This run uses the IHP SG13G2 PDK with a modified .lib file. The gates' delay, capacitance and power values were changed, so the results differ from those of the original IHP SG13G2. The other PDK files (.lef, .gds, wire RC) are unchanged.

===== src/rtl/mul4_fitness_eval.sv =====
`default_nettype none
// ============================================================================
//  Module   : mul4_fitness_eval
//  Brief    : Bit-sliced fitness evaluator for 2x2-bit multiplier candidates.
//             Drives the exhaustive 16-lane stimulus, captures y3..y0 after
//             CAND_LAT extra cycles and scores matching bits (0..64).
//  Revision : 1.0 - initial release
// ============================================================================
module mul4_fitness_eval #(
  parameter int CAND_LAT = 0,   // extra candidate pipeline cycles before capture
  parameter int LANES    = 16   // lanes per word; only 16 is meaningful
) (
  input  logic             clk,
  input  logic             rst,
  input  logic             start_i,
  output logic             busy_o,
  output logic             done_o,
  output logic [6:0]       score_o,
  output logic             perfect_o,
  output logic [3:0]       err_mask_o,
  output logic             stim_valid_o,
  output logic [LANES-1:0] a1_o,
  output logic [LANES-1:0] a0_o,
  output logic [LANES-1:0] b1_o,
  output logic [LANES-1:0] b0_o,
  input  logic [LANES-1:0] y3_i,
  input  logic [LANES-1:0] y2_i,
  input  logic [LANES-1:0] y1_i,
  input  logic [LANES-1:0] y0_i
);

  // Lane i carries a = i[3:2], b = i[1:0]; these are the bit slices of that.
  localparam logic [LANES-1:0] c_a1 = 16'hFF00;
  localparam logic [LANES-1:0] c_a0 = 16'hF0F0;
  localparam logic [LANES-1:0] c_b1 = 16'hCCCC;
  localparam logic [LANES-1:0] c_b0 = 16'hAAAA;

  // Golden product bit slices for the lane encoding above.
  localparam logic [LANES-1:0] c_g0 = 16'hA0A0;
  localparam logic [LANES-1:0] c_g1 = 16'h6AC0;
  localparam logic [LANES-1:0] c_g2 = 16'h4C00;
  localparam logic [LANES-1:0] c_g3 = 16'h8000;

  // Counter must be at least one bit wide even for a combinational candidate.
  localparam int               CNT_W      = (CAND_LAT > 0) ? $clog2(CAND_LAT + 1) : 1;
  localparam logic [CNT_W-1:0] c_cnt_last = CNT_W'(CAND_LAT);
  localparam logic [6:0]       c_full     = 7'd64;

  typedef enum logic [1:0] {
    S_IDLE  = 2'd0,
    S_DRIVE = 2'd1,
    S_SCORE = 2'd2,
    S_DONE  = 2'd3
  } state_t;

  state_t           state_q, state_d;
  logic [CNT_W-1:0] cnt_q, cnt_d;
  logic [1:0]       word_q, word_d;
  logic [6:0]       acc_q, acc_d;
  logic [3:0]       emask_q, emask_d;
  logic [LANES-1:0] cap0_q, cap0_d, cap1_q, cap1_d, cap2_q, cap2_d, cap3_q, cap3_d;
  logic [LANES-1:0] a1_q, a1_d, a0_q, a0_d, b1_q, b1_d, b0_q, b0_d;
  logic             stim_valid_q, stim_valid_d;
  logic             done_q, done_d;
  logic [6:0]       score_q, score_d;
  logic             perfect_q, perfect_d;
  logic [3:0]       err_q, err_d;

  logic [LANES-1:0] w_cap;
  logic [LANES-1:0] w_gold;
  logic [LANES-1:0] w_diff;
  logic [4:0]       w_pop;
  logic [6:0]       w_acc_next;
  logic [3:0]       w_mask_next;

  // Select the captured word being scored this cycle and count its matching lanes.
  always_comb begin
    w_cap  = cap0_q;
    w_gold = c_g0;
    case (word_q)
      2'd0:    begin w_cap = cap0_q; w_gold = c_g0; end
      2'd1:    begin w_cap = cap1_q; w_gold = c_g1; end
      2'd2:    begin w_cap = cap2_q; w_gold = c_g2; end
      default: begin w_cap = cap3_q; w_gold = c_g3; end
    endcase
    w_diff = w_cap ^ w_gold;
    w_pop  = 5'd0;
    for (int i = 0; i < LANES; i++) begin
      w_pop = w_pop + {4'd0, ~w_diff[i]};
    end
    w_acc_next          = acc_q + {2'b00, w_pop};
    w_mask_next         = emask_q;
    w_mask_next[word_q] = emask_q[word_q] | (|w_diff);
  end

  // Next-state and datapath load decisions; every register holds by default.
  always_comb begin
    state_d      = state_q;
    cnt_d        = cnt_q;
    word_d       = word_q;
    acc_d        = acc_q;
    emask_d      = emask_q;
    cap0_d       = cap0_q;
    cap1_d       = cap1_q;
    cap2_d       = cap2_q;
    cap3_d       = cap3_q;
    a1_d         = a1_q;
    a0_d         = a0_q;
    b1_d         = b1_q;
    b0_d         = b0_q;
    stim_valid_d = stim_valid_q;
    done_d       = 1'b0;
    score_d      = score_q;
    perfect_d    = perfect_q;
    err_d        = err_q;

    case (state_q)
      S_IDLE: begin
        if (start_i) begin
          state_d      = S_DRIVE;
          a1_d         = c_a1;
          a0_d         = c_a0;
          b1_d         = c_b1;
          b0_d         = c_b0;
          stim_valid_d = 1'b1;
          cnt_d        = '0;
          word_d       = 2'd0;
          acc_d        = 7'd0;
          emask_d      = 4'd0;
        end
      end
      S_DRIVE: begin
        if (cnt_q == c_cnt_last) begin
          // Candidate output has settled: snapshot it and release the stimulus.
          cap0_d       = y0_i;
          cap1_d       = y1_i;
          cap2_d       = y2_i;
          cap3_d       = y3_i;
          a1_d         = '0;
          a0_d         = '0;
          b1_d         = '0;
          b0_d         = '0;
          stim_valid_d = 1'b0;
          state_d      = S_SCORE;
        end else begin
          cnt_d = cnt_q + 1'b1;
        end
      end
      S_SCORE: begin
        acc_d   = w_acc_next;
        emask_d = w_mask_next;
        word_d  = word_q + 2'd1;
        if (word_q == 2'd3) begin
          // Publish straight from the final sum so results land with done.
          state_d   = S_DONE;
          score_d   = w_acc_next;
          perfect_d = (w_acc_next == c_full);
          err_d     = w_mask_next;
          done_d    = 1'b1;
        end
      end
      default: begin
        state_d = S_IDLE;
      end
    endcase
  end

  // State and datapath registers; reset abandons any run in progress.
  always_ff @(posedge clk or posedge rst) begin
    if (rst) begin
      state_q      <= S_IDLE;
      cnt_q        <= '0;
      word_q       <= 2'd0;
      acc_q        <= 7'd0;
      emask_q      <= 4'd0;
      cap0_q       <= '0;
      cap1_q       <= '0;
      cap2_q       <= '0;
      cap3_q       <= '0;
      a1_q         <= '0;
      a0_q         <= '0;
      b1_q         <= '0;
      b0_q         <= '0;
      stim_valid_q <= 1'b0;
      done_q       <= 1'b0;
      score_q      <= 7'd0;
      perfect_q    <= 1'b0;
      err_q        <= 4'd0;
    end else begin
      state_q      <= state_d;
      cnt_q        <= cnt_d;
      word_q       <= word_d;
      acc_q        <= acc_d;
      emask_q      <= emask_d;
      cap0_q       <= cap0_d;
      cap1_q       <= cap1_d;
      cap2_q       <= cap2_d;
      cap3_q       <= cap3_d;
      a1_q         <= a1_d;
      a0_q         <= a0_d;
      b1_q         <= b1_d;
      b0_q         <= b0_d;
      stim_valid_q <= stim_valid_d;
      done_q       <= done_d;
      score_q      <= score_d;
      perfect_q    <= perfect_d;
      err_q        <= err_d;
    end
  end

  assign busy_o       = (state_q != S_IDLE);
  assign done_o       = done_q;
  assign score_o      = score_q;
  assign perfect_o    = perfect_q;
  assign err_mask_o   = err_q;
  assign stim_valid_o = stim_valid_q;
  assign a1_o         = a1_q;
  assign a0_o         = a0_q;
  assign b1_o         = b1_q;
  assign b0_o         = b0_q;

endmodule
`default_nettype wire


===== config.mk =====
export PLATFORM = ihp-sg13g2
export DESIGN_NAME = mul4_fitness_eval
export DESIGN_NICKNAME = d
export VERILOG_FILES = /design/src/rtl/mul4_fitness_eval.sv
export SDC_FILE = /design/constraint.sdc
export NUM_CORES = 1
export LEC_CHECK = 0
export BUFFER_PORTS_ARGS = -buffer_cell sg13g2_buf_2
export CAP_MARGIN = 0
export CORE_ASPECT_RATIO = 0.9
export CORE_MARGIN = 20
export CORE_UTILIZATION = 55
export CTS_CLUSTER_DIAMETER = 200
export DETAILED_ROUTE_END_ITERATION = 16
export HOLD_SLACK_MARGIN = 0.06
export LIB_FILES = /design/modified/sg13g2_stdcell_typ_1p20V_25C.lib
export PLACE_DENSITY = 0.92
export SLEW_MARGIN = 15
export SYNTH_ARGS = -nofsm -noshare
export SYNTH_HDL_FRONTEND = slang
export SYNTH_SLANG_ARGS = --single-unit

===== constraint.sdc =====
create_clock -name clk -period 3.3 [get_ports clk]
set_clock_uncertainty 0.1 [all_clocks]
set_input_delay 0.165 -clock clk [delete_from_list [all_inputs] [get_ports clk]]
set_output_delay 0.165 -clock clk [all_outputs]
set_load 0.01 [all_outputs]

===== ihp-sg13g2_excerpts/config.mk =====
# From ihp-sg13g2/config.mk (excerpt)
# A value set with ?= is a default, which the design's own settings replace.
export DONT_USE_CELLS += \
sg13g2_lgcp_1 \
sg13g2_sighold \
sg13g2_slgcp_1 \
sg13g2_dfrbp_2
export MIN_ROUTING_LAYER    ?= Metal2
export MAX_ROUTING_LAYER    ?= Metal5

===== ihp-sg13g2_excerpts/tech.lef =====
# From ihp-sg13g2/lef/sg13g2_tech.lef (excerpt)
LAYER Metal2
  TYPE ROUTING ;
  DIRECTION VERTICAL ;
  PITCH 0.48 ;
  WIDTH 0.20 ;
END Metal2
LAYER Metal3
  TYPE ROUTING ;
  DIRECTION HORIZONTAL ;
  PITCH 0.42 ;
  WIDTH 0.20 ;
END Metal3
LAYER Metal4
  TYPE ROUTING ;
  DIRECTION VERTICAL ;
  PITCH 0.48 ;
  WIDTH 0.20 ;
END Metal4
LAYER Metal5
  TYPE ROUTING ;
  DIRECTION HORIZONTAL ;
  PITCH 0.42 ;
  WIDTH 0.20 ;
END Metal5
# From ihp-sg13g2/lef/sg13g2_stdcell.lef (excerpt)
SITE CoreSite
  CLASS CORE ;
  SIZE 0.48 BY 3.78 ;
END CoreSite

===== ihp-sg13g2_excerpts/setRC.tcl =====
# From ihp-sg13g2/setRC.tcl (excerpt)
# Resistance in kohm and capacitance in pF, per um of wire. Final timing uses extracted values instead.
set_layer_rc -layer Metal2 -resistance 2.53519E-03 -capacitance 1.69121E-04
set_layer_rc -layer Metal3 -resistance 1.54329E-03 -capacitance 1.82832E-04
set_layer_rc -layer Metal4 -resistance 6.31424E-04 -capacitance 1.66454E-04
set_layer_rc -layer Metal5 -resistance 6.84051E-04 -capacitance 8.57431E-05
set_wire_rc -signal -resistance 2.07259E-03 -capacitance 1.73072E-04
set_wire_rc -clock -resistance 2.48603E-03 -capacitance 1.44812E-04

===== ihp-sg13g2_excerpts/modified/cells.lib =====
/* modified .lib (not the original values) */
/* Excerpt of the modified library that the flow read. Cells: for some kinds of gate, the type with
   the most total area after synthesis of run 1. It also covers part of the worst setup path after
   layout of run 1. Some of that path's arcs have their delay table, with only the index points near
   the path's slews and loads. Of an arc's conditions, only those that set its delay on the path are
   kept. The other tables are samples, cut to their first index points. Everything else is left out.
   */
/* /design/modified/sg13g2_stdcell_typ_1p20V_25C.lib (modified) */
library (sg13g2_stdcell_typ_1p20V_25C) {
  delay_model : table_lookup;
  capacitive_load_unit (1,pf);
  leakage_power_unit : "1pW";
  time_unit : "1ns";
  voltage_unit : "1V";
  nom_voltage : 1.2;
  power_lut_template (POWER_7x7ds1) {
    variable_1 : input_transition_time;
    variable_2 : total_output_net_capacitance;
  }
  lu_table_template (TIMING_DELAY_7x7ds1) {
    variable_1 : input_net_transition;
    variable_2 : total_output_net_capacitance;
  }
  power_lut_template (passive_POWER_7x1ds1) {
    variable_1 : input_transition_time;
  }
  cell (sg13g2_a21o_1) {
    area : 12.7008;
    cell_leakage_power : 109.224;
    pin (X) {
      direction : "output";
      function : "((A1*A2)+B1)";
    }
    pin (A1) {
      direction : "input";
      capacitance : 0.00312522;
      rise_capacitance : 0.00311648;
      fall_capacitance : 0.00313397;
    }
    pin (A2) {
      direction : "input";
      capacitance : 0.00322844;
      rise_capacitance : 0.0032791;
      fall_capacitance : 0.00317777;
    }
    pin (B1) {
      direction : "input";
      capacitance : 0.00302637;
      rise_capacitance : 0.00310035;
      fall_capacitance : 0.00295241;
    }
  }
  cell (sg13g2_a221oi_1) {
    area : 14.5152;
    pin (Y) {
      direction : "output";
      function : "!((A1*A2)+(B1*B2)+C1)";
      timing () {
        related_pin : "B2";
        timing_sense : negative_unate;
        timing_type : combinational;
        when : "(A1 * !A2 * B1 * !C1)";
        cell_rise (TIMING_DELAY_7x7ds1) {
          index_1 ("0.0966, 0.174");
          index_2 ("0.001, 0.0234, 0.039");
          values ( \
            "0.149894, 0.371349, 0.522694", \
            "0.173238, 0.400775, 0.552303" \
          );
        }
      }
    }
    pin (A1) {
      direction : "input";
      capacitance : 0.00341153;
      rise_capacitance : 0.00338244;
      fall_capacitance : 0.00344063;
    }
    pin (A2) {
      direction : "input";
      capacitance : 0.00345284;
      rise_capacitance : 0.00350837;
      fall_capacitance : 0.00339732;
    }
    pin (B1) {
      direction : "input";
      capacitance : 0.00336321;
      rise_capacitance : 0.00335364;
      fall_capacitance : 0.00337278;
    }
    pin (B2) {
      direction : "input";
      capacitance : 0.00347368;
      rise_capacitance : 0.00354804;
      fall_capacitance : 0.00339933;
    }
    pin (C1) {
      direction : "input";
      capacitance : 0.00328429;
      rise_capacitance : 0.00337338;
      fall_capacitance : 0.00319519;
    }
  }
  cell (sg13g2_and3_1) {
    area : 12.7008;
    cell_leakage_power : 101.197;
    pin (X) {
      direction : "output";
      function : "(A*B*C)";
    }
    pin (A) {
      direction : "input";
      capacitance : 0.00271322;
      rise_capacitance : 0.0027056;
      fall_capacitance : 0.00272083;
    }
    pin (B) {
      direction : "input";
      capacitance : 0.00269042;
      rise_capacitance : 0.00273549;
      fall_capacitance : 0.00264535;
    }
    pin (C) {
      direction : "input";
      capacitance : 0.00269905;
      rise_capacitance : 0.00275697;
      fall_capacitance : 0.00264113;
    }
  }
  cell (sg13g2_and4_2) {
    area : 16.3296;
    pin (X) {
      direction : "output";
      function : "(A*B*C*D)";
      timing () {
        related_pin : "C";
        timing_sense : positive_unate;
        timing_type : combinational;
        cell_rise (TIMING_DELAY_7x7ds1) {
          index_1 ("0.0966, 0.174, 0.3294");
          index_2 ("0.001, 0.0468, 0.078");
          values ( \
            "0.173793, 0.263285, 0.306433", \
            "0.194878, 0.285405, 0.328305", \
            "0.229255, 0.322675, 0.36609" \
          );
        }
      }
    }
    pin (A) {
      direction : "input";
      capacitance : 0.00253983;
      rise_capacitance : 0.0025305;
      fall_capacitance : 0.00254917;
    }
    pin (B) {
      direction : "input";
      capacitance : 0.00266706;
      rise_capacitance : 0.00270894;
      fall_capacitance : 0.00262519;
    }
    pin (C) {
      direction : "input";
      capacitance : 0.00266472;
      rise_capacitance : 0.00271651;
      fall_capacitance : 0.00261293;
    }
    pin (D) {
      direction : "input";
      capacitance : 0.0026719;
      rise_capacitance : 0.00273375;
      fall_capacitance : 0.00261004;
    }
  }
  cell (sg13g2_buf_1) {
    area : 7.2576;
    cell_leakage_power : 71.7061;
    pin (X) {
      direction : "output";
      function : "A";
      internal_power () {
        related_pin : "A";
        rise_power (POWER_7x7ds1) {
          index_1 ("0.0186, 0.0966, 0.174");
          index_2 ("0.001, 0.0234, 0.039");
          values ( \
            "0.00588585, 0.00630815, 0.00629731", \
            "0.00560634, 0.00595248, 0.00603159", \
            "0.00564547, 0.0058994, 0.00590828" \
          );
        }
      }
    }
    pin (A) {
      direction : "input";
      capacitance : 0.00235393;
      rise_capacitance : 0.00238444;
      fall_capacitance : 0.00232341;
    }
  }
  cell (sg13g2_buf_8) {
    area : 23.5872;
    pin (X) {
      direction : "output";
      function : "A";
      timing () {
        related_pin : "A";
        timing_sense : positive_unate;
        timing_type : combinational;
        cell_rise (TIMING_DELAY_7x7ds1) {
          index_1 ("0.174, 0.3294, 0.6408");
          index_2 ("0.001, 0.1872, 0.312");
          values ( \
            "0.0804277, 0.132094, 0.161758", \
            "0.104614, 0.159315, 0.188739", \
            "0.137961, 0.19916, 0.228107" \
          );
        }
      }
    }
    pin (A) {
      direction : "input";
      capacitance : 0.00890841;
      rise_capacitance : 0.0090572;
      fall_capacitance : 0.00875963;
    }
  }
  cell (sg13g2_dfrbpq_1) {
    area : 48.9888;
    cell_leakage_power : 306.31;
    pin (Q) {
      direction : "output";
      function : "IQ";
      timing () {
        related_pin : "CLK";
        timing_sense : non_unate;
        timing_type : rising_edge;
        cell_rise (TIMING_DELAY_7x7ds1) {
          index_1 ("0.0186, 0.0966, 0.174");
          index_2 ("0.0648, 0.108");
          values ( \
            "0.333375, 0.451721", \
            "0.3709, 0.489324", \
            "0.39617, 0.514558" \
          );
        }
      }
    }
    pin (CLK) {
      direction : "input";
      capacitance : 0.00332362;
      rise_capacitance : 0.00356322;
      fall_capacitance : 0.00304408;
      internal_power () {
        rise_power (passive_POWER_7x1ds1) {
          index_1 ("0.0186, 0.0966");
          values ( \
            "0.00983165, 0.00948784" \
          );
        }
      }
    }
    pin (D) {
      direction : "input";
      capacitance : 0.00170354;
      rise_capacitance : 0.00169144;
      fall_capacitance : 0.00171566;
    }
    pin (RESET_B) {
      direction : "input";
      capacitance : 0.00610399;
      rise_capacitance : 0.00611591;
      fall_capacitance : 0.00609406;
    }
    ff (IQ,IQN) {
      clear : "RESET_B'";
      clocked_on : "CLK";
      next_state : "D";
    }
  }
  cell (sg13g2_inv_1) {
    area : 5.4432;
    cell_leakage_power : 28.9815;
    pin (Y) {
      direction : "output";
      function : "!(A)";
      timing () {
        related_pin : "A";
        timing_sense : negative_unate;
        timing_type : combinational;
        cell_rise (TIMING_DELAY_7x7ds1) {
          index_1 ("0.0186, 0.0966, 0.174");
          index_2 ("0.001, 0.0234");
          values ( \
            "0.0152179, 0.0628237", \
            "0.0294767, 0.0942605", \
            "0.0365999, 0.119162" \
          );
        }
      }
    }
    pin (A) {
      direction : "input";
      capacitance : 0.00381371;
      rise_capacitance : 0.00388254;
      fall_capacitance : 0.00374489;
    }
  }
  cell (sg13g2_mux2_1) {
    area : 18.144;
    cell_leakage_power : 118.243;
    pin (X) {
      direction : "output";
      function : "(!S*A0)+(S*A1)";
      internal_power () {
        related_pin : "S";
        rise_power (POWER_7x7ds1) {
          index_1 ("0.0186, 0.0966");
          index_2 ("0.001, 0.0234, 0.039");
          values ( \
            "0.00726142, 0.0075659, 0.0075879", \
            "0.00718834, 0.00747738, 0.0075241" \
          );
        }
      }
    }
    pin (A0) {
      direction : "input";
      capacitance : 0.0030308;
      rise_capacitance : 0.00307708;
      fall_capacitance : 0.00298451;
    }
    pin (A1) {
      direction : "input";
      capacitance : 0.00314422;
      rise_capacitance : 0.00319032;
      fall_capacitance : 0.00309813;
    }
    pin (S) {
      direction : "input";
      capacitance : 0.00550484;
      rise_capacitance : 0.00555528;
      fall_capacitance : 0.00545439;
    }
  }
  cell (sg13g2_mux4_1) {
    area : 38.1024;
    pin (X) {
      direction : "output";
      function : "(A0*(!S0*!S1))+(A1*(S0*!S1))+(A2*(!S0*S1))+(A3*(S0*S1))";
      timing () {
        related_pin : "S0";
        timing_sense : positive_unate;
        timing_type : combinational;
        when : "(!A2 * A3 * S1)";
        cell_rise (TIMING_DELAY_7x7ds1) {
          index_1 ("0.0186, 0.0966, 0.174");
          index_2 ("0.001, 0.0234");
          values ( \
            "0.075898, 0.126764", \
            "0.09993, 0.150913", \
            "0.118165, 0.170153" \
          );
        }
      }
    }
    pin (A0) {
      direction : "input";
      capacitance : 0.00303282;
      rise_capacitance : 0.00308021;
      fall_capacitance : 0.00298542;
    }
    pin (A1) {
      direction : "input";
      capacitance : 0.00300812;
      rise_capacitance : 0.0030526;
      fall_capacitance : 0.00296364;
    }
    pin (A2) {
      direction : "input";
      capacitance : 0.00303134;
      rise_capacitance : 0.00307685;
      fall_capacitance : 0.00298584;
    }
    pin (A3) {
      direction : "input";
      capacitance : 0.00309866;
      rise_capacitance : 0.0031429;
      fall_capacitance : 0.00305442;
    }
    pin (S0) {
      direction : "input";
      capacitance : 0.00899117;
      rise_capacitance : 0.0107154;
      fall_capacitance : 0.00726692;
    }
    pin (S1) {
      direction : "input";
      capacitance : 0.00546967;
      rise_capacitance : 0.0055299;
      fall_capacitance : 0.00540945;
    }
  }
  cell (sg13g2_nand2_1) {
    area : 7.2576;
    cell_leakage_power : 59.3093;
    pin (Y) {
      direction : "output";
      function : "!(A*B)";
      timing () {
        related_pin : "A";
        timing_sense : negative_unate;
        timing_type : combinational;
        cell_rise (TIMING_DELAY_7x7ds1) {
          index_1 ("0.0186, 0.0966");
          index_2 ("0.001, 0.0234, 0.039");
          values ( \
            "0.0152211, 0.0581964, 0.0871643", \
            "0.0292828, 0.0867737, 0.116775" \
          );
        }
      }
    }
    pin (A) {
      direction : "input";
      capacitance : 0.00444433;
      rise_capacitance : 0.00450857;
      fall_capacitance : 0.0043801;
    }
    pin (B) {
      direction : "input";
      capacitance : 0.0045863;
      rise_capacitance : 0.00476789;
      fall_capacitance : 0.00440471;
    }
  }
  cell (sg13g2_nor2_1) {
    area : 7.2576;
    cell_leakage_power : 67.168;
    pin (Y) {
      direction : "output";
      function : "!(A+B)";
      timing () {
        related_pin : "B";
        timing_sense : negative_unate;
        timing_type : combinational;
        cell_fall (TIMING_DELAY_7x7ds1) {
          index_1 ("0.0186, 0.0966, 0.174");
          index_2 ("0.001, 0.0234, 0.039");
          values ( \
            "0.017551, 0.0589925, 0.0865688", \
            "0.0345572, 0.0958248, 0.125753", \
            "0.0436349, 0.123326, 0.15855" \
          );
        }
      }
    }
    pin (A) {
      direction : "input";
      capacitance : 0.00334475;
      rise_capacitance : 0.0033134;
      fall_capacitance : 0.0033761;
    }
    pin (B) {
      direction : "input";
      capacitance : 0.00321097;
      rise_capacitance : 0.00329205;
      fall_capacitance : 0.00312987;
    }
  }
  cell (sg13g2_o21ai_1) {
    area : 9.072;
    cell_leakage_power : 77.2504;
    pin (Y) {
      direction : "output";
      function : "!((A1+A2)*B1)";
      timing () {
        related_pin : "A1";
        timing_sense : negative_unate;
        timing_type : combinational;
        cell_rise (TIMING_DELAY_7x7ds1) {
          index_1 ("0.0186, 0.0966, 0.174");
          index_2 ("0.001, 0.0234");
          values ( \
            "0.0601573, 0.201264", \
            "0.0858135, 0.230429", \
            "0.102496, 0.255389" \
          );
        }
      }
    }
    pin (A1) {
      direction : "input";
      capacitance : 0.003911;
      rise_capacitance : 0.00401845;
      fall_capacitance : 0.00380355;
    }
    pin (A2) {
      direction : "input";
      capacitance : 0.0038751;
      rise_capacitance : 0.00409195;
      fall_capacitance : 0.00365825;
    }
    pin (B1) {
      direction : "input";
      capacitance : 0.00372317;
      rise_capacitance : 0.00382756;
      fall_capacitance : 0.00361878;
    }
  }
  cell (sg13g2_or2_1) {
    area : 9.072;
    cell_leakage_power : 103.406;
    pin (X) {
      direction : "output";
      function : "(A+B)";
    }
    pin (A) {
      direction : "input";
      capacitance : 0.00311063;
      rise_capacitance : 0.00309872;
      fall_capacitance : 0.00312252;
    }
    pin (B) {
      direction : "input";
      capacitance : 0.00289437;
      rise_capacitance : 0.00295969;
      fall_capacitance : 0.00282904;
    }
  }
  cell (sg13g2_or4_1) {
    area : 14.5152;
    pin (X) {
      direction : "output";
      function : "(A+B+C+D)";
      timing () {
        related_pin : "B";
        timing_sense : positive_unate;
        timing_type : combinational;
        cell_rise (TIMING_DELAY_7x7ds1) {
          index_1 ("0.0966, 0.174, 0.3294");
          index_2 ("0.001, 0.0234");
          values ( \
            "0.111368, 0.182047", \
            "0.140554, 0.21246", \
            "0.183019, 0.257618" \
          );
        }
      }
    }
    pin (A) {
      direction : "input";
      capacitance : 0.00326069;
      rise_capacitance : 0.00327729;
      fall_capacitance : 0.0032441;
    }
    pin (B) {
      direction : "input";
      capacitance : 0.00314641;
      rise_capacitance : 0.00319064;
      fall_capacitance : 0.0031022;
    }
    pin (C) {
      direction : "input";
      capacitance : 0.00310513;
      rise_capacitance : 0.00316937;
      fall_capacitance : 0.00304091;
    }
    pin (D) {
      direction : "input";
      capacitance : 0.00300169;
      rise_capacitance : 0.00313308;
      fall_capacitance : 0.00287029;
    }
  }
  cell (sg13g2_tielo) {
    area : 7.2576;
    cell_leakage_power : 52.6417;
    pin (L_LO) {
      direction : "output";
      function : "0";
    }
  }
  cell (sg13g2_xnor2_1) {
    area : 14.5152;
    cell_leakage_power : 159.709;
    pin (Y) {
      direction : "output";
      function : "!(A^B)";
      timing () {
        related_pin : "B";
        timing_sense : non_unate;
        timing_type : combinational;
        cell_rise (TIMING_DELAY_7x7ds1) {
          index_1 ("0.0186, 0.0966, 0.174, 0.3294, 0.6408");
          index_2 ("0.001, 0.0234");
          values ( \
            "0.0537396, 0.205439", \
            "0.0860006, 0.246494", \
            "0.106233, 0.285567", \
            "0.133617, 0.353968", \
            "0.17081, 0.458812" \
          );
        }
      }
    }
    pin (A) {
      direction : "input";
      capacitance : 0.00781429;
      rise_capacitance : 0.00786042;
      fall_capacitance : 0.00776815;
    }
    pin (B) {
      direction : "input";
      capacitance : 0.00707275;
      rise_capacitance : 0.00710236;
      fall_capacitance : 0.00704314;
    }
  }
}

Results with the modified .lib:
The excerpt's cells in the synthesized netlist of run 1
cells by type
  cell                           count  total area (sq um)
  dfrbpq_1                       93     4556.0
  mux2_1                         68     1233.8
  mux4_1                         19     723.9
  buf_1                          85     616.9
  xnor2_1                        25     362.9
  o21ai_1                        35     317.5
  nand2_1                        27     196.0
  inv_1                          31     168.7
  a21o_1                         12     152.4
  a221oi_1                       8      116.1
  nor2_1                         15     108.9
  and3_1                         6      76.2
  or2_1                          6      54.4
  or4_1                          3      43.5
  and4_2                         1      16.3
  tielo                          1      7.3
  types not in the excerpt (15)  74     810.9
  all cells                      509    9561.7

Slew, load and delay along the final worst setup path of run 1
With extracted wires. A load is pins plus wire; the timer also models wire resistance, so a delay can differ from the table's value at that load.

start of the path
  path type = register to register
  launch clock arrival = 0.1851 ns

arc by arc
  cell      arc     edge in and out  wire delay to the input (ns)  slew at the input (ns)  fanout  load capacitance (pF)  arc delay (ns)
  dfrbpq_1  CLK->Q  rise->rise       0.0000                        0.0178                  6       0.0691                 0.3445
  buf_8     A->X    rise->rise       0.0002                        0.2802                  6       0.0582                 0.1128
  mux4_1    S0->X   rise->rise       0.0018                        0.0346                  2       0.0109                 0.1032
  nor2_1    B->Y    rise->fall       0.0001                        0.0424                  2       0.0084                 0.0385
  o21ai_1   A2->Y   fall->rise       0.0000                        0.0311                  6       0.0398                 0.3007
  xnor2_1   B->Y    rise->rise       0.0008                        0.3700                  2       0.0160                 0.2915
  o21ai_1   B1->Y   rise->fall       0.0002                        0.2410                  4       0.0228                 0.1948
  a221oi_1  B2->Y   fall->rise       0.0005                        0.1636                  1       0.0065                 0.2255
  or4_1     B->X    rise->rise       0.0001                        0.1703                  1       0.0111                 0.1714
  xnor2_1   B->Y    rise->rise       0.0002                        0.0603                  3       0.0180                 0.1893
  a221oi_1  A2->Y   rise->fall       0.0001                        0.2007                  1       0.0037                 0.1454
  buf_2     A->X    fall->fall       0.0000                        0.0993                  4       0.0183                 0.0828
  buf_1     A->X    fall->fall       0.0001                        0.0284                  3       0.0150                 0.0620
  o21ai_1   A1->Y   fall->rise       0.0001                        0.0373                  2       0.0065                 0.1010
  buf_1     A->X    rise->rise       0.0000                        0.1134                  8       0.0421                 0.1398
  and4_2    C->X    rise->rise       0.0007                        0.1200                  3       0.0190                 0.2154
  a22oi_1   A2->Y   rise->fall       0.0002                        0.0661                  1       0.0053                 0.0942
  o21ai_1   A2->Y   fall->rise       0.0000                        0.0655                  1       0.0040                 0.0883

at the end point
  data arrival time = 3.0917 ns
  required time = 3.2610 ns
  setup slack = 0.1694 ns

Results with the modified .lib:
==> results of run 1 <==
[timing repair]
item | in CTS | in global routing
endpoints found under the setup margin | 0 | 7
hold buffers | 64 | 0
setup buffers | 0 | 3
resized for setup | 0 | 0
endpoints found under the hold margin | 64 | 0
[tightest hold or removal path: stages]
cell and delay [ns]:
buf_2 0.05, nor2b_1 0.07, o21ai_1 0.09, inv_1 0.02
[cell type report]
class,count,share of cell area
sequential,93,0.372
multi-input combinational,292,0.333
timing repair buffer,227,0.201
clock buffer,17,0.0611
tie,32,0.0189
inverter,31,0.0138
clock inverter,3,0.00133
[registers in the layout, indices dropped and copies added, names as in the netlist, 4 cells and up]
register / flops
cap3_q: 16
err_mask_o: 4
acc_q: 7
emask_q: 4
cap0_q: 16
cap1_q: 16
cap2_q: 16
score_o: 7
[stage by stage]
| step | area [µm²] | utilization | setup WS (ns) | std cells |
|---|---|---|---|---|
| CTS | 12200 | 0.729 | 0.0569 | 692 |
| floorplan | 9790 | - | 0.789 | 540 |
| finish | 12300 | 0.731 | 0.169 | 695 |
| global route | 12300 | 0.731 | 0.00610 | 695 |
| detailed placement | 10400 | 0.621 | 0.0630 | 608 |
| global placement | 10400 | 0.621 | 0.335 | 608 |
[metal layers]
layer | up-vias | track usage | share of wire
Metal1 | 2145 | - | -
Metal5 | - | 0 | 0
Metal2 | 2097 | 0.296 | 0.52
Metal4 | 0 | 0.0145 | 0.082
Metal3 | 242 | 0.142 | 0.39
[kinds of logic (layout without fill, tap and decap cells)]
family | count (synthesis) | after routing | share of synthesized area
buffers and inverters | 123 | 278 | 0.0960
other | 1 | 32 | 0.000759
muxes | 87 | 87 | 0.205
and+or+nand+nor | 99 | 99 | 0.0928
DFF | 93 | 93 | 0.476
AOI/OAI and AO/OA | 76 | 76 | 0.0837
xor gates and xnor gates | 30 | 30 | 0.0455
[cells in the mapped netlist]
master	number	area, µm²
or4_1	3	43.5
mux2_1	68	1230
nor2_1	15	109
o21ai_1	35	318
nand2b_1	9	81.6
a21o_2	1	14.5
a221oi_1	8	116
or2_1	6	54.4
and4_2	1	16.3
mux4_1	19	724
buf_1	85	617
a21oi_1	14	127
buf_4	6	87.1
xor2_1	5	72.6
nand2_1	27	196
nand4_1	2	21.8
buf_16	1	45.4
nor3_1	5	45.4
nor4_1	3	32.7
dfrbpq_1	93	4560
a21oi_2	2	29.0
nand3_1	10	90.7
nor2b_1	4	36.3
inv_1	31	169
and3_1	6	76.2
a21o_1	12	152
and2_1	6	54.4
tielo	1	7.26
xnor2_1	25	363
a22oi_1	4	43.4
and4_1	2	29.0
[worst paths after layout]
kind / startpoint / endpoint / slack (ns)
max reg2reg: word_q[0]$_DFFE_PP0P_ / perfect_o$_DFFE_PP0P_ / 0.17
max in group asynchronous: rst / cap1_q[11]$_DFFE_PP0P_ / 2.29
max: word_q[0]$_DFFE_PP0P_ / perfect_o$_DFFE_PP0P_ / 0.17
min: start_i / a1_o[14]$_DFFE_PP0P_ / 0.14
min in group asynchronous: rst / cap2_q[4]$_DFFE_PP0P_ / 0.19
min reg2reg: err_mask_o[3]$_DFFE_PP0P_ / err_mask_o[3]$_DFFE_PP0P_ / 0.17
==> results.md, run 1 <==
* Status: finished, violations left
* Failing checks: max-fanout violations
* Fillers at 643
* Slew Viols, Final at 0
* Number of CTS-inserted buffers at 17
* Hold WC Path Type: input port to register
* Setup crit end kind: register
* FF/Latch Area at 4560 µm²
* CTS clk-pin slew, worst paths at 0.02 ns
* N_diodes at 0
* Worst path most repeated cell: o21ai_1
* Most frequent cells in the layout: buf_2, dfrbpq_1, mux2_1
* Critical path cell sequence: buf_8, mux4_1, nor2_1, o21ai_1, xnor2_1, o21ai_1, a221oi_1, or4_1, xnor2_1, a221oi_1, buf_2, buf_1, o21ai_1, buf_1, and4_2, a22oi_1, o21ai_1
* Metal2 wire length at 12.4 mm
* Fin crit share at 0.949
* Drt drc at 0
* Worst hold stages at 4
* Max-fanout violation count at 1
* Yosys Warn Count at 1
* Most common cell after layout, fill and taps aside: buf_2
* Metal4 WL at 1.96 mm
* Share of post-route cells with drive strength above 1 at 0.197
* Drt wl/cell at 34.2 µm
* RSZ-0062 raised after global routing: false
* CTS root buffer: buf_8
* DRT antenna net count at 0
* Register bit count reported by yosys at 93
* Arr. time, crit path at 3.09 ns
* Area growth syn-to-layout at 28.2%
* CTS max path bufs at 2
* Cell area after synthesis at 9560 µm²
* Setup Total Neg Slack at 0 ns
* Chip width at 179 µm
* Critical Path Slowest Stage Cell: dfrbpq_1
* FP Rows at 32
* Total grt overflow at 0
* DP HPWL at 15.9 mm
* Cell count along the critical path at 17
* Fin nets at 761
* GRT Overall Usage at 0.108
* DR iter-0 viols at 314
* Critical Path Start Type: register
* Worst-path fanout max at 8
* IO Pins at 146
* CTS tree: done
* Reg2Reg Depth at 17
* Unique masters post-synth at 31
* WP buf/inv at 4
* Hold slack at 0.137 ns
* DR pass1 iterations at 4
* Metal3 routed WL at 9.40 mm
* WL final at 23.8 mm
* Multi-input gate area at 4080 µm²
* CP peak stage delay at 0.34 ns
* Tap Count at 0
* Synthesized area per cell at 18.8 µm²
* Hold Vio Cnt, Final at 0
* Final min period at 3.13 ns
* Die height at 165 µm
* Floorplan core area at 16800 µm²
* Vias in the first global route at 4410
* Initial Util at 0.570
* Clock Sinks at 93
* Port bufs at 113
* First-pass GRT wire length at 34.5 mm
* Max-slew headroom at 0.808
* Routed via count at 4484
* Gate Count Post-Synth at 509
* Worst-Margin Slew at 0.481 ns
* Via-to-Cell Ratio at 6.45
* Antenna violations before repair at 0
* Sequential share of the synthesized area at 0.476
* Clock Latency Late Sink at 0.20 ns
* GPL Wtd Cong at 0.555
* WS Path Type: register to register
* Max H-tree Level at 4
* Top delay family on crit path: compound AO/OA/AOI/OAI gates
* Peak Freq at 319 MHz
* Worst endpoint required time at 3.26 ns
* DIE AREA at 29500 µm²
* Max Cap Viol at 0
* Largest net degree at the start of global routing at 17
* # setup viols final at 0
Power of run 1 is not shown: default switching activity piles up to over one toggle a cycle in this logic, so the estimate is an artifact.
==> inputs of run 2 (changes only) <==
CORE_UTILIZATION = 50   (was 55)
PLACE_DENSITY = 0.85   (was 0.92)
Results with the modified .lib:
==> results.md, run 2 (synthesis gave the netlist of run 1 again) <==
* Status: finished, violations left
* Failing checks: max-fanout violations
* Fin nets at 762
* Die height at 171 µm
* Reg2reg end: perfect_o$_DFFE_PP0P_
* CTS root buffer: buf_8
* Tap Count at 0
* WP buf/inv at 2
* Area growth syn-to-layout at 28.3%
* DR pass1 iterations at 4
* Dpl cells at 606
* CTS clk-pin slew, worst paths at 0.02 ns
* Setup Total Neg Slack at 0 ns
* Routed via count at 4409
* Initial Util at 0.527
* Most common cell after layout, fill and taps aside: buf_2
* Drt wl/cell at 33.0 µm
* Max-fanout violation count at 1
* FP Rows at 33
* GRT Overall Usage at 0.0965
* Crit path launch: word_q[0]$_DFFE_PP0P_
* Vias in the first global route at 4411
* Max-slew headroom at 0.807
* Total grt overflow at 0
* Critical path cell sequence: buf_1, mux4_1, xnor2_1, xnor2_1, a21o_1, nand2_1, a221oi_1, or4_1, xnor2_1, a221oi_1, buf_1, o21ai_1, and4_2, a22oi_1, o21ai_1
* DIE AREA at 31800 µm²
* Peak Freq at 318 MHz
* Fin crit share at 0.953
* Hold slack at 0.127 ns
* Max H-tree Level at 4
* Slew Viols, Final at 0
* GPL Wtd Cong at 0.555
* Port bufs at 113
* Critical Path Slowest Stage Cell: dfrbpq_1
* CP endpoint: perfect_o$_DFFE_PP0P_
* DP HPWL at 15.8 mm
* Chip width at 186 µm
* Top delay family on crit path: compound AO/OA/AOI/OAI gates
* WL final at 23.0 mm
* N_diodes at 0
* Worst-Margin Slew at 0.483 ns
* Fin cells at 696
* Number of CTS-inserted buffers at 17
* CTS tree: done
* Largest net degree at the start of global routing at 17
* Arr. time, crit path at 3.11 ns
* DRT antenna net count at 0
* Metal3 routed WL at 9.62 mm
* IO Pins at 146
* Final min period at 3.14 ns
* Metal2 wire length at 12.1 mm
* Hold WC Path Type: input port to register
* Max Cap Viol at 0
* Worst-path fanout max at 7
* Share of post-route cells with drive strength above 1 at 0.198
* # setup viols final at 0
* Cell count along the critical path at 15
* Critical Path Start Type: register
* Hold Vio Cnt, Final at 0
* Worst path most repeated cell: xnor2_1
* Most frequent cells in the layout: buf_2, dfrbpq_1, mux2_1
* Metal4 WL at 1.28 mm
* CP peak stage delay at 0.32 ns
* Drt drc at 0
* R2r setup slk at 0.16 ns
* Antenna violations before repair at 0
* CTS max path bufs at 2
* Worst reg2reg path startpoint: word_q[0]$_DFFE_PP0P_
* Floorplan core area at 18100 µm²
* WS Path Type: register to register
* Worst endpoint required time at 3.27 ns
* Clock Sinks at 93
* Clock Latency Late Sink at 0.20 ns
* Reg2Reg Depth at 15
* DR iter-0 viols at 213
* First-pass GRT wire length at 33.7 mm
* Via-to-Cell Ratio at 6.33
* Setup crit end kind: register
==> run 2: cell count changes in the layout (fill, tap and decap cells not counted), sizes merged <==
cell | previous run | this run
buf | 180 | 181
==> run 2: cell type report <==
type / instances / area, µm²
repair buffers: 228 / 2460
inverters: 31 / 169
multi-input cells: 292 / 4080
flip-flops and latches: 93 / 4560
clock inverters: 3 / 16.3
fillers: 764 / 5880
tie cells: 32 / 232
clock buffers: 17 / 749
==> run 2: tightest hold or removal path, stage by stage <==
cell,delay (ns)
buf_2,0.04
nor2b_1,0.06
o21ai_1,0.09
inv_1,0.03
==> run 2: per-stage QoR <==
step | setup slack [ns] | cell area (µm²) | util
2_1_floorplan | 0.789 | 9790 | -
3_3_place_gp | 0.338 | 10400 | 0.573
3_5_place_dp | 0.176 | 10400 | 0.573
4_1_cts | 0.155 | 12200 | 0.673
5_1_grt | -0.00538 | 12300 | 0.676
6_report | 0.156 | 12300 | 0.676
==> run 2: how the worst min path moves through the flow <==
stage	depth (start not counted)	endpoint	slack, ns	startpoint
CTS	4	a1_o[14]$_DFFE_PP0P_	0.12	start_i
finish	4	a1_o[14]$_DFFE_PP0P_	0.13	start_i
floorplan	2	acc_q[2]$_DFFE_PP0P_	0.15	acc_q[2]$_DFFE_PP0P_
global placement	2	score_o[5]$_DFFE_PP0P_	0.16	score_o[5]$_DFFE_PP0P_
detailed placement	2	acc_q[2]$_DFFE_PP0P_	0.17	acc_q[2]$_DFFE_PP0P_
global route	4	a1_o[14]$_DFFE_PP0P_	0.14	start_i
==> run 2: timing repair <==
| item | CTS | global route |
|---|---|---|
| gates resized for setup | 0 | 0 |
| hold buffers | 64 | 0 |
| setup endpoints to repair | 0 | 8 |
| setup buffers | 0 | 6 |
| endpoints found under the hold margin | 64 | 0 |
==> run 2: routing by layer <==
layer / global-route usage / share of wire
Metal3: 0.137 / 0.42
Metal4: 0.00828 / 0.056
Metal2: 0.256 / 0.53
Metal5: 0 / 0
Power of run 2 is left out for the same reason.
==> inputs of run 3 (changes only) <==
clock period = 3.09 ns   (was 3.3 ns; I/O delays follow)
Results with the modified .lib:
==> results.md, run 3 (synthesis gave the netlist of run 1 again) <==
* Status: finished, violations left
* Failing checks: max-fanout violations
* Worst-path fanout max at 7
* Hold Vio Cnt, Final at 0
* FP Rows at 33
* Clock Latency Late Sink at 0.19 ns
* Chip width at 186 µm
* Tap Count at 0
* Fin crit share at 0.953
* Antenna violations before repair at 0
* DR iter-0 viols at 306
* Largest net degree at the start of global routing at 17
* Peak Freq at 339 MHz
* Arr. time, crit path at 2.92 ns
* Fin nets at 764
* Max-fanout violation count at 1
* Fillers at 751
* CTS root buffer: buf_8
* DIE AREA at 31800 µm²
* Worst-Margin Slew at 0.386 ns
* Critical Path Start Type: register
* Max H-tree Level at 4
* GRT Overall Usage at 0.0953
* Most frequent cells in the layout: buf_2, dfrbpq_1, mux2_1
* Worst endpoint required time at 3.07 ns
* # setup viols final at 0
* IO Pins at 146
* Drt wl/cell at 32.7 µm
* First-pass GRT wire length at 33.4 mm
* WL final at 22.8 mm
* Total grt overflow at 0
* Resized cells post-CTS at 0
* Max-slew headroom at 0.846
* Via-to-Cell Ratio at 6.32
* Drt drc at 0
* Critical Path Slowest Stage Cell: dfrbpq_1
* Area growth syn-to-layout at 28.3%
* CTS max path bufs at 2
* Routed via count at 4414
* DR pass1 iterations at 4
* DRT antenna net count at 0
* RSZ-0062 raised after global routing: false
* Most common cell after layout, fill and taps aside: buf_2
* GPL Wtd Cong at 0.555
* CTS clk-pin slew, worst paths at 0.02 ns
* Fin util at 0.676
* Hold WC Path Type: input port to async pin
* N_diodes at 0
* Critical path cell sequence: buf_2, mux4_1, nor2_1, o21ai_1, xnor2_1, o21ai_1, a221oi_1, or4_1, xnor2_1, a221oi_1, buf_2, o21ai_1, buf_2, buf_1, nor2b_1, o21ai_1, a21o_1
* Slew Viols, Final at 0
* CTS tree: done
* Setup Total Neg Slack at 0 ns
* Setup crit end kind: register
* Final min period at 2.95 ns
* WP buf/inv at 4
* Floorplan core area at 18100 µm²
* Clock Sinks at 93
* Worst path most repeated cell: o21ai_1
* Max Cap Viol at 0
* Share of post-route cells with drive strength above 1 at 0.201
* Port bufs at 113
* Vias in the first global route at 4364
* CP peak stage delay at 0.29 ns
* WS Path Type: register to register
* Number of CTS-inserted buffers at 17
* DP HPWL at 15.2 mm
* Die height at 171 µm
* Top delay family on crit path: compound AO/OA/AOI/OAI gates
* Initial Util at 0.527
[run 3: final cells by class]
type / instances / area, µm² / area share
sequential: 93 / 4560 / 0.371
multi-input combinational: 292 / 4080 / 0.333
timing repair buffer: 230 / 2470 / 0.201
clock buffer: 17 / 749 / 0.0611
tie: 32 / 232 / 0.0189
inverter: 31 / 169 / 0.0138
clock inverter: 3 / 16.3 / 0.00133
[run 3: what timing repair did]
action / in CTS / in global routing
hold endpoints to repair: 64 / 0
hold buffers: 64 / 0
endpoints found under the setup margin: 0 / 8
setup buffers: 0 / 7
[run 3: worst paths after layout]
path	startpoint	end	slack, ns	cells past startpoint
max in group asynchronous	rst	cap3_q[7]$_DFFE_PP0P_	2.15	5
worst max register to register	word_q[0]$_DFFE_PP0P_	acc_q[3]$_DFFE_PP0P_	0.14	17
worst min-delay path	rst	cap0_q[1]$_DFFE_PP0P_	0.11	2
worst min register to register	score_o[6]$_DFFE_PP0P_	score_o[6]$_DFFE_PP0P_	0.17	2
min in group clk	start_i	a1_o[14]$_DFFE_PP0P_	0.11	4
worst max-delay path	word_q[0]$_DFFE_PP0P_	acc_q[3]$_DFFE_PP0P_	0.14	17
[run 3: through the flow]
step | cells | worst slack, ns | area [µm²] | hold slack, ns
2_1_floorplan | 540 | 0.579 | 9790 | 0.150
3_3_place_gp | 607 | 0.232 | 10400 | 0.162
3_5_place_dp | 607 | 0.0917 | 10400 | 0.164
4_1_cts | 691 | 0.0683 | 12200 | 0.0883
5_1_grt | 698 | 0.00392 | 12300 | 0.101
6_report | 698 | 0.144 | 12300 | 0.109
[run 3: layer usage]
layer,up-vias,wire [µm],GRT usage
Metal5,-,18,0
Metal2,2088,12000,0.252
Metal1,2142,-,-
Metal4,2,1200,0.00414
Metal3,182,9560,0.139
Power of run 3 is left out for the same reason.
